[config.mk]
export PLATFORM = asap7
export DESIGN_NAME = am_demod_flat
export DESIGN_NICKNAME = d
export VERILOG_FILES = /design/src/rtl/am_pkg.sv /design/src/rtl/am_demod_if.sv /design/src/rtl/am_demod_dc_track.sv /design/src/rtl/am_demod.sv /design/src/flat_wrapper.sv
export SDC_FILE = /design/constraint.sdc
export NUM_CORES = 1
export LEC_CHECK = 0
export ABC_AREA = 1
export BUFFER_PORTS_ARGS = -buffer_cell BUFx4_ASAP7_75t_R
export CAP_MARGIN = 20
export CORE_MARGIN = 3
export CORE_UTILIZATION = 40
export CORNER = TC
export DETAILED_ROUTE_END_ITERATION = 8
export PLACE_DENSITY = 0.6
export SLEW_MARGIN = 10
export SYNTH_ARGS = -nofsm -noshare
export SYNTH_HDL_FRONTEND = slang
export SYNTH_HIERARCHICAL = 1
export SYNTH_MINIMUM_KEEP_SIZE = 0
export SYNTH_SLANG_ARGS = --single-unit
export TNS_END_PERCENT = 50
[constraint.sdc]
# times in ps, capacitances in fF
create_clock -name clk -period 770 [get_ports clk]
set_input_delay 154 -clock clk [delete_from_list [all_inputs] [get_ports clk]]
set_output_delay 154 -clock clk [all_outputs]
set_load 5 [all_outputs]
[src/rtl/am_pkg.sv]
// Shared constants and offset-binary helpers for the AM modulator/demodulator chain.
package am_pkg;

    localparam int DW = 12;
    localparam logic [DW-1:0] MIDSCALE = 12'h800;

    function automatic logic signed [DW-1:0] ob2s(input logic [DW-1:0] ob);
        return $signed({~ob[DW-1], ob[DW-2:0]});
    endfunction

    function automatic logic [DW-1:0] s2ob(input logic signed [DW-1:0] s);
        return {~s[DW-1], s[DW-2:0]};
    endfunction

    // Overflow shows up as the two top bits disagreeing.
    function automatic logic signed [DW-1:0] saturate(input logic signed [DW:0] v);
        logic signed [DW-1:0] r;
        if (v[DW] != v[DW-1]) begin
            r = v[DW] ? $signed({1'b1, {(DW-1){1'b0}}}) : $signed({1'b0, {(DW-1){1'b1}}});
        end else begin
            r = v[DW-1:0];
        end
        return r;
    endfunction

endpackage

[src/rtl/am_demod_if.sv]
// Sample-in / envelope-and-message-out bundle of the AM demodulator.
interface am_demod_if;

    logic                    in_valid;
    logic [am_pkg::DW-1:0]   adc_data;
    logic [am_pkg::DW-1:0]   env_data;
    logic                    env_valid;
    logic [am_pkg::DW-1:0]   demod_data;
    logic                    demod_valid;

    modport master (
        output in_valid, adc_data,
        input  env_data, env_valid, demod_data, demod_valid
    );

    modport slave (
        input  in_valid, adc_data,
        output env_data, env_valid, demod_data, demod_valid
    );

endinterface

[src/rtl/am_demod_dc_track.sv]
// Leaky DC tracker: removes the carrier level from the envelope, primed by the first dump.
module am_demod_dc_track
    import am_pkg::*;
#(
    parameter int DC_SHIFT = 8
) (
    input  logic          clk,
    input  logic          rst,
    input  logic          env_valid_i,
    input  logic [DW-1:0] env_data_i,
    output logic          demod_valid_o,
    output logic [DW-1:0] demod_data_o
);

    localparam int ACC_W = DW + DC_SHIFT + 1;

    logic [ACC_W-1:0]      dc_acc_q, dc_acc_d;
    logic                  primed_q, primed_d;
    logic [DW-1:0]         demod_q, demod_d;
    logic                  demod_valid_q;
    logic [DW:0]           dc_s;
    logic signed [DW:0]    ac_s;
    logic signed [DW-1:0]  sat_s;

    // env and dc are both within 0..2048, so the difference fits DW+1 bits.
    assign dc_s  = dc_acc_q[DC_SHIFT +: DW+1];
    assign ac_s  = $signed({1'b0, env_data_i}) - $signed(dc_s);
    assign sat_s = saturate(ac_s);

    // Next-state for the tracker; the accumulator integrates the unsaturated error.
    always_comb begin
        dc_acc_d = dc_acc_q;
        primed_d = primed_q;
        demod_d  = demod_q;
        if (env_valid_i) begin
            if (primed_q) begin
                dc_acc_d = dc_acc_q + {{(ACC_W-DW-1){ac_s[DW]}}, ac_s};
                demod_d  = s2ob(sat_s);
            end else begin
                dc_acc_d = {1'b0, env_data_i, {DC_SHIFT{1'b0}}};
                primed_d = 1'b1;
                demod_d  = MIDSCALE;
            end
        end else begin
            dc_acc_d = dc_acc_q;
            primed_d = primed_q;
            demod_d  = demod_q;
        end
    end

    // Tracker state and registered outputs.
    always_ff @(posedge clk) begin
        if (rst) begin
            dc_acc_q      <= {ACC_W{1'b0}};
            primed_q      <= 1'b0;
            demod_q       <= MIDSCALE;
            demod_valid_q <= 1'b0;
        end else begin
            dc_acc_q      <= dc_acc_d;
            primed_q      <= primed_d;
            demod_q       <= demod_d;
            demod_valid_q <= env_valid_i;
        end
    end

    assign demod_valid_o = demod_valid_q;
    assign demod_data_o  = demod_q;

endmodule

[src/rtl/am_demod.sv]
// AM envelope demodulator: rectify, integrate-and-dump, then strip the carrier DC.
module am_demod
    import am_pkg::*;
#(
    parameter int DEC_LOG2 = 6,
    parameter int DC_SHIFT = 8
) (
    input  logic        clk,
    input  logic        rst,
    am_demod_if.slave   bus
);

    localparam int ACC_W = DW + DEC_LOG2;

    logic                  s1_valid_q;
    logic signed [DW-1:0]  s1_data_q;
    logic                  s2_valid_q;
    logic [DW-1:0]         s2_mag_q;
    logic [DW-1:0]         mag_s;
    logic [ACC_W-1:0]      acc_q, acc_d, sum_s;
    logic [DEC_LOG2-1:0]   cnt_q, cnt_d;
    logic [DW-1:0]         env_q, env_d;
    logic                  env_valid_q, env_valid_d;
    logic                  demod_valid_s;
    logic [DW-1:0]         demod_data_s;

    // Two's-complement negate in DW bits leaves -2048 as 0x800, i.e. 2048 unsigned.
    assign mag_s = s1_data_q[DW-1] ? (~$unsigned(s1_data_q) + {{(DW-1){1'b0}}, 1'b1})
                                   : $unsigned(s1_data_q);
    assign sum_s = acc_q + {{DEC_LOG2{1'b0}}, s2_mag_q};

    // Window accumulation; the last sample is folded into the dump, not the next window.
    always_comb begin
        acc_d       = acc_q;
        cnt_d       = cnt_q;
        env_d       = env_q;
        env_valid_d = 1'b0;
        if (s2_valid_q) begin
            if (cnt_q == {DEC_LOG2{1'b1}}) begin
                env_d       = sum_s[DEC_LOG2 +: DW];
                env_valid_d = 1'b1;
                acc_d       = {ACC_W{1'b0}};
                cnt_d       = {DEC_LOG2{1'b0}};
            end else begin
                acc_d = sum_s;
                cnt_d = cnt_q + {{(DEC_LOG2-1){1'b0}}, 1'b1};
            end
        end else begin
            acc_d = acc_q;
            cnt_d = cnt_q;
        end
    end

    // Input capture, rectifier and integrate-and-dump registers.
    always_ff @(posedge clk) begin
        if (rst) begin
            s1_valid_q  <= 1'b0;
            s1_data_q   <= {DW{1'b0}};
            s2_valid_q  <= 1'b0;
            s2_mag_q    <= {DW{1'b0}};
            acc_q       <= {ACC_W{1'b0}};
            cnt_q       <= {DEC_LOG2{1'b0}};
            env_q       <= {DW{1'b0}};
            env_valid_q <= 1'b0;
        end else begin
            s1_valid_q  <= bus.in_valid;
            s1_data_q   <= bus.in_valid ? ob2s(bus.adc_data) : s1_data_q;
            s2_valid_q  <= s1_valid_q;
            s2_mag_q    <= mag_s;
            acc_q       <= acc_d;
            cnt_q       <= cnt_d;
            env_q       <= env_d;
            env_valid_q <= env_valid_d;
        end
    end

    am_demod_dc_track #(
        .DC_SHIFT(DC_SHIFT)
    ) u_dc_track (
        .clk          (clk),
        .rst          (rst),
        .env_valid_i  (env_valid_q),
        .env_data_i   (env_q),
        .demod_valid_o(demod_valid_s),
        .demod_data_o (demod_data_s)
    );

    assign bus.env_data    = env_q;
    assign bus.env_valid   = env_valid_q;
    assign bus.demod_data  = demod_data_s;
    assign bus.demod_valid = demod_valid_s;

endmodule
[src/flat_wrapper.sv]
// flat-port wrapper written by rule: the top's interface ports become plain ports
module am_demod_flat import am_pkg::*;
#(
    parameter int DEC_LOG2 = 6,
    parameter int DC_SHIFT = 8
)
  (clk, rst, bus_in_valid, bus_adc_data, bus_env_data, bus_env_valid, bus_demod_data, bus_demod_valid);
  am_demod_if bus_i ();
  input  logic clk;
  input  logic rst;
  input wire logic [$bits(bus_i.in_valid)-1:0] bus_in_valid;
  input wire logic [$bits(bus_i.adc_data)-1:0] bus_adc_data;
  output wire logic [$bits(bus_i.env_data)-1:0] bus_env_data;
  output wire logic [$bits(bus_i.env_valid)-1:0] bus_env_valid;
  output wire logic [$bits(bus_i.demod_data)-1:0] bus_demod_data;
  output wire logic [$bits(bus_i.demod_valid)-1:0] bus_demod_valid;
  assign bus_i.in_valid = bus_in_valid;
  assign bus_i.adc_data = bus_adc_data;
  assign bus_env_data = bus_i.env_data;
  assign bus_env_valid = bus_i.env_valid;
  assign bus_demod_data = bus_i.demod_data;
  assign bus_demod_valid = bus_i.demod_valid;
  am_demod #(.DEC_LOG2(DEC_LOG2), .DC_SHIFT(DC_SHIFT)) u_core (.clk(clk), .rst(rst), .bus(bus_i));
endmodule
==> run_results.csv, run 1 <==
group,metric,value,unit
floorplanning,fp-row-count,61,
cells_and_area,antenna_cells,0,
timing,fin_crit_sh,74.7,%
logic_synthesis,yosys_register_bits,98,
detailed_routing,wl_per_cell,2.02,um
cells_and_area,drive_above_1_share,21.4,%
run_status,status,"finished clean",
timing,clock.fmax,1740,MHz
timing,clock_skew,6.79,ps
cts,cts_max_path_buffers,2,
floorplanning,fp.coreArea,278,um^2
logic_synthesis,syn-cell-area,115,um^2
detailed_routing,drt_iter0_drc,87,
cts,cts_made_buffers,9,
pwr,vdd_drop_max,0.00136,V
logic_synthesis,postSynthAreaPerCell,0.116,um^2
worst_setup_path,critical_path_class,"flip-flop to flip-flop",
global_routing,grt_pass1_wl,3650,um
detailed_routing,firstDrtPassIters,2,
logic_synthesis,ys_types,41,
timing,rsz0062_at_grt,"no",
cells_and_area,synthToLayoutAreaGrowth,6.26,%
place,place.port_buffers,40,
detailed_routing,vias_per_cell,6.61,
floorplanning,die_x,23.0,um
place,gp_congestion,0.565,
worst_setup_path,required,824,ps
detailed_routing,drc_errors,0,
cts,ctsHoldBuffers,0,
logic_synthesis,seq_area_frac_synth,24.8,%
timing,fin_crit,575,ps
cells_and_area,postLayoutCellArea,123,um^2
timing,tightest_slew,195,ps
place,hpwlAfterDp,1900,um
global_routing,grt_max_degree,33,
floorplanning,dieArea,528,um^2
timing,timing.hold.ws,48.9,ps
floorplanning,ioPinCount,41,
cts,clkLatencyLatePin,71,ps
logic_synthesis,ys_warn_count,34,
run,maxCapViolCount,0,
worst_setup_path,cp.arrival,629,ps
worst_setup_path,worstSetupStartpointType,"flip-flop",
worst_setup_path,slowest_delay,95,ps
cts,root_buffer,"BUFx4",
cts,clk_pin_slew,35,ps
timing,setup_viol,0,
logic_synthesis,synthCells,998,
cts,cts.sinks,98,
pwr,leakagePower,122,nW
timing,fin_setup_tns,0,ps
global_routing,grt.total_usage,5.31,%
detailed_routing,routed_wl,2330,um
cells_and_area,ff_latch_area,28.6,um^2
global_routing,grt_overflow,0,
detailed_routing,ant_nets,0,
hold_path,hold_path_class,"flip-flop to flip-flop",
timing,report.final.slew_viol_count,0,
floorplanning,initial_core_util,41.4,%
worst_setup_path,critPathTopFamily,"adder cells",
cells_and_area,final_nets,1042,
cells_and_area,multi_input_area,75.9,um^2
timing,hold_viol_final,0,
floorplanning,die_h,23.0,um
cts,cts_tree,"done",
cells_and_area,fillCellCount,1476,
worst_setup_path,end_kind,"flip-flop",
worst_setup_path,cp_cell_sequence,"INVx1 -> FAx1 -> FAx1 -> INVx1 -> FAx1 -> INVx1 -> FAx1 -> INVx1 -> AO21x1 -> AOI21x1 -> NOR3x1 -> OAI21x1 -> NAND2x1 -> XOR2x2 -> OAI21x1 -> AOI21x1",
logic_synthesis,syn_nets,1018,
global_routing,grt_pass1_vias,7204,
detailed_routing,num_vias,7595,
timing,relSlewSlack,39.2,%
worst_setup_path,slowest_stage,"FAx1",
cts,ctsResizeCount,0,
worst_setup_path,crit_path_max_fanout,7,
worst_setup_path,path_buf_inv,4,
pwr,p_per_area,2370,nW/um^2
cts,htreeDepth,3,
cts,cts_setup_buffers,0,
place,place_area,120,um^2
path summary, 6_finish.rpt:
| check | from | endpoint | cells past startpoint | slack [ps] |
|---|---|---|---|---|
| max | u_core/u_dc_track/dc_acc_q[9]$_SDFFE_PP0P_ | u_core/u_dc_track/dc_acc_q[14]$_SDFFE_PP0P_ | 16 | 195 |
| min reg2reg | u_core/s1_valid_q$_SDFF_PP0_ | u_core/s2_valid_q$_SDFF_PP0_ | 1 | 49 |
| max reg2reg | u_core/u_dc_track/dc_acc_q[9]$_SDFFE_PP0P_ | u_core/u_dc_track/dc_acc_q[14]$_SDFFE_PP0P_ | 16 | 195 |
| min | u_core/s1_valid_q$_SDFF_PP0_ | u_core/s2_valid_q$_SDFF_PP0_ | 1 | 49 |
logic make-up (layout without fill, tap and decap cells):
| logic type | Yosys count | after routing | share of synthesized area [%] |
|---|---|---|---|
| flops | 98 | 98 | 24.8 |
| fa+ha+maj | 7 | 7 | 1.11 |
| buf+inv | 202 | 231 | 9.40 |
| compound gates | 305 | 305 | 29.7 |
| simple gates | 331 | 331 | 27.3 |
| xor+xnor | 55 | 55 | 7.71 |
cells in the final DEF, fill, tap and decap left out, types with 7 or more instances in the layout:
cell type / n
NOR2x2: 10
AND2x2: 30
OAI21x1: 89
AOI21x1: 107
NAND3x1: 11
NAND2x1: 114
OR3x1: 9
INVx2: 8
AO21x1: 53
DFFHQNx1: 98
XOR2x2: 35
OAI22x1: 9
OR2x2: 7
BUFx4: 49
XNOR2x2: 15
NOR2x1: 112
AND3x1: 18
NAND2x2: 14
OA21x2: 30
INVx1: 162
power by group:
part / switching (W) / internal (W) / leakage, nW
Clock: 0.0000608 / 0.0000407 / 2.68
Combinational: 0.0000161 / 0.0000139 / 97.7
Sequential: 0.00000501 / 0.000153 / 21.6
Total: 0.0000819 / 0.000208 / 122
cell usage after synthesis, drive strengths merged:
cell type	instances	area [um^2]
DFFHQN	98	28.6
NAND2	128	12.0
OAI22	9	1.31
AO21	53	4.64
BUF	31	3.21
XOR2	40	6.49
AND5	2	0.233
FA	5	1.02
NOR3	3	0.481
OA211	5	0.583
MAJ	2	0.262
AOI211	2	0.350
INV	171	7.63
AOI221	1	0.204
NAND3	11	1.76
OA22	1	0.146
AND3	18	1.57
AND2	31	2.77
AOI22	1	0.146
NOR2	122	11.3
OR3	9	0.787
AOI21	107	12.5
OR2	7	0.612
XNOR2	15	2.41
OAI21	89	10.4
AO22	6	0.802
AO32	1	0.117
OA21	30	3.06
stage by stage:
stage / power (W) / cells / util [%] / setup slack [ps]
6_report: 0.000290 / 1149 / 44.0 / 195
5_1_grt: 0.000298 / 1149 / 44.0 / 164
4_1_cts: 0.000293 / 1149 / 44.0 / 193
3_5_place_dp: 0.000196 / 1133 / 43.1 / 201
3_3_place_gp: 0.000196 / 1133 / 43.1 / 208
2_1_floorplan: 0.000192 / 998 / - / 223
per-layer routing:
metal  GRT usage, %  up-vias  wire [um]
M4             1.32       48        109
M7                0        -          0
M3             11.7      208       1220
M5             1.13        0         58
M1                -     3206          -
M6                0        0          0
M2             11.3     4133        936
area by class of cell:
| class | instances | share of cell area (%) |
|---|---|---|
| multi-input cells | 698 | 61.9 |
| flip-flops and latches | 98 | 23.3 |
| inverters | 171 | 6.22 |
| repair buffers | 44 | 3.62 |
| well taps | 122 | 2.90 |
| clock buffers | 11 | 1.17 |
| clock inverters | 5 | 0.821 |
flip-flops by register name, indices dropped and copies added, names as in the netlist, 6 cells and up:
register                        cells
u_core/s2_mag_q                    12
u_core/u_dc_track/demod_data_o     12
u_core/cnt_q                        6
u_core/u_dc_track/dc_acc_q         21
u_core/bus.env_data                12
u_core/acc_q                       18
u_core/s1_data_q                   12
worst register-to-register path, stage by stage (launching register included):
cell	delay (ps)
DFFHQNx1	84
INVx1	44
FAx1	96
FAx1	43
INVx1	20
FAx1	28
INVx1	24
FAx1	31
INVx1	18
AO21x1	25
AOI21x1	24
NOR3x1	28
OAI21x1	23
NAND2x1	14
XOR2x2	35
OAI21x1	11
AOI21x1	15
Power figures use the tool's default switching activity.
==> run 2, diff against run 1 <==
PLACE_DENSITY = 0.62   (was 0.6)
clock period = 490 ps   (was 770 ps; I/O delays follow)
==> run 2 against run 1 <==
The run now ends with setup timing unresolved. Setup slack worse by 200 ps. Worst hold slack better by 0.13 ps. Highest routed layer unchanged. Global-route usage grew 0.061 points. Clock power is 29% higher. Register-to-register slack got worse by 200 ps. Sequential power up 58%.
==> run_results.csv, run 2 (synthesis gave the netlist of run 1 again) <==
group,metric,value,unit
cts,cts.sinks,98,
timing,clock.fmax,2040,MHz
global_routing,grt_pass1_wl,3700,um
detailed_routing,route.layer.m2.wl,947,um
timing,timing.hold.ws,49.1,ps
hold_path,hold_path_class,"flip-flop to flip-flop",
cells_and_area,synthToLayoutAreaGrowth,10.2,%
cells_and_area,final_nets,1098,
cts,htreeDepth,3,
detailed_routing,top_layer,"M5",
pwr,leakagePower,134,nW
worst_setup_path,end_kind,"flip-flop",
detailed_routing,vias_per_cell,6.56,
worst_setup_path,required,558,ps
detailed_routing,routed_wl,2350,um
timing,hold_viol_final,0,
worst_setup_path,cpMostUsedCell,"FAx1",
cts,root_buffer,"BUFx4",
worst_setup_path,crit_path_max_fanout,3,
worst_setup_path,cp_cell_sequence,"INVx2 -> NOR2x2 -> FAx1 -> BUFx3 -> FAx1 -> INVx1 -> FAx1 -> INVx1 -> FAx1 -> INVx1 -> AO21x1 -> AOI21x1 -> NOR3x1 -> BUFx3 -> NOR2x1 -> XOR2x2 -> OA21x2 -> OA21x2",
cts,cts_made_buffers,9,
place,dp_cells,1181,
cts,clkLatencyLatePin,70,ps
place,place.port_buffers,40,
run,maxCapViolCount,0,
worst_setup_path,slowest_delay,57,ps
floorplanning,die_x,23.0,um
run_status,violations,"setup timing",
floorplanning,fp.coreArea,278,um^2
timing,fin_setup_tns,-0.741,ps
timing,fin_crit,491,ps
timing,tightest_slew,191,ps
cells_and_area,fin_cells,1204,
place,hpwlAfterDp,1900,um
floorplanning,initial_core_util,41.4,%
global_routing,grt.total_usage,5.37,%
detailed_routing,dr_wl_m3,1240,um
detailed_routing,num_vias,7896,
floorplanning,die_h,23.0,um
cells_and_area,drive_above_1_share,26.2,%
detailed_routing,drt_iter0_drc,108,
detailed_routing,ant_nets,0,
cells_and_area,final_common_cell,"INVx1",
cts,clk_pin_slew,30,ps
worst_setup_path,slowest_stage,"DFFHQNx1",
detailed_routing,wl_per_cell,1.95,um
cells_and_area,finish.utilization,45.7,%
worst_setup_path,worstSetupStartpointType,"flip-flop",
timing,setup_viol,1,
cells_and_area,multi_input_area,76.1,um^2
cells_and_area,ff_latch_area,28.6,um^2
floorplanning,fp-row-count,61,
timing,setup_slack,-0.741,ps
floorplanning,dieArea,528,um^2
cells_and_area,top_regs,"u_core/u_dc_track/dc_acc_q (21), u_core/acc_q (18)",
cells_and_area,largest_reg_flops,21,
detailed_routing,route.m4.wl,115,um
global_routing,grt_max_degree,33,
cells_and_area,top_register,"u_core/u_dc_track/dc_acc_q",
global_routing,grt_overflow,0,
place,gp_congestion,0.550,
detailed_routing,drc_errors,0,
cells_and_area,fillCellCount,1498,
pwr,p_per_area,3350,nW/um^2
cts,cts_tree,"done",
floorplanning,ioPinCount,41,
timing,report.final.slew_viol_count,0,
global_routing,grt_pass1_vias,7423,
cells_and_area,antenna_cells,0,
worst_setup_path,cp.arrival,559,ps
detailed_routing,firstDrtPassIters,4,
timing,clock_skew,6.75,ps
cts,cts_max_path_buffers,2,
timing,fin_crit_sh,100,%
pwr,vdd_drop_max,0.00210,V
timing,relSlewSlack,40.4,%
cells_and_area,mostFrequentLayoutCells,"INVx1, NAND2x1, NOR2x1",
worst_setup_path,critical_path_class,"flip-flop to flip-flop",
run_status,status,"finished, violations left",
timing,rsz0062_at_grt,"yes",
## run 2: area by class of cell
type                            count  share of cell area (%)
Multi-Input combinational cell    698                    59.9
Sequential cell                    98                    22.5
Timing Repair Buffer              100                    7.41
Inverter                          171                    6.10
Tap cell                          122                    2.80
Clock buffer                       10                   0.814
Clock inverter                      5                   0.539
## run 2: routing by layer
| layer | track usage, % | vias up |
|---|---|---|
| M1 | - | 3317 |
| M2 | 11.4 | 4341 |
| M3 | 11.9 | 196 |
| M4 | 1.32 | 42 |
| M5 | 1.12 | 0 |
| M6 | 0 | 0 |
| M7 | 0 | - |
## run 2: worst paths after layout
| kind | from | cells after the start | slack [ps] | end |
|---|---|---|---|---|
| min | u_core/s1_valid_q$_SDFF_PP0_ | 1 | 49 | u_core/s2_valid_q$_SDFF_PP0_ |
| max reg2reg | u_core/bus.env_data[0]$_SDFFE_PP0P_ | 18 | -0.7 | u_core/u_dc_track/dc_acc_q[10]$_SDFFE_PP0P_ |
| max | u_core/bus.env_data[0]$_SDFFE_PP0P_ | 18 | -0.7 | u_core/u_dc_track/dc_acc_q[10]$_SDFFE_PP0P_ |
| min reg2reg | u_core/s1_valid_q$_SDFF_PP0_ | 1 | 49 | u_core/s2_valid_q$_SDFF_PP0_ |
## run 2: worst max-delay path, delay by kind of cell, from the launching register on
kind / cells / cell delay (ps)
flops: 1 / 57
compound gates: 4 / 95
xor+xnor: 1 / 28
buf+inv: 6 / 126
simple gates: 3 / 49
fa+ha+maj: 4 / 132
## run 2: timing repair
action                     4_1_cts  5_1_grt
setup endpoints to repair        9       12
setup buffers                    3        5
pin swaps                        1       20
hold buffers                     0        0
gates resized for setup          0        6
## run 2: through the flow
step,setup WS [ps],total power [W],area [um^2]
global placement,-8.81,0.000307,124
floorplan,-22.3,0.000301,115
finish,-0.741,0.000426,127
detailed placement,-12.5,0.000307,124
CTS,2.27,0.000430,126
global route,-19.9,0.000439,127
## run 2: report_power, final
part | internal (W) | total (W) | switching [W]
Sequential | 0.000241 | 0.000249 | 0.00000735
Combinational | 0.0000219 | 0.0000481 | 0.0000260
Clock | 0.0000430 | 0.000130 | 0.0000866
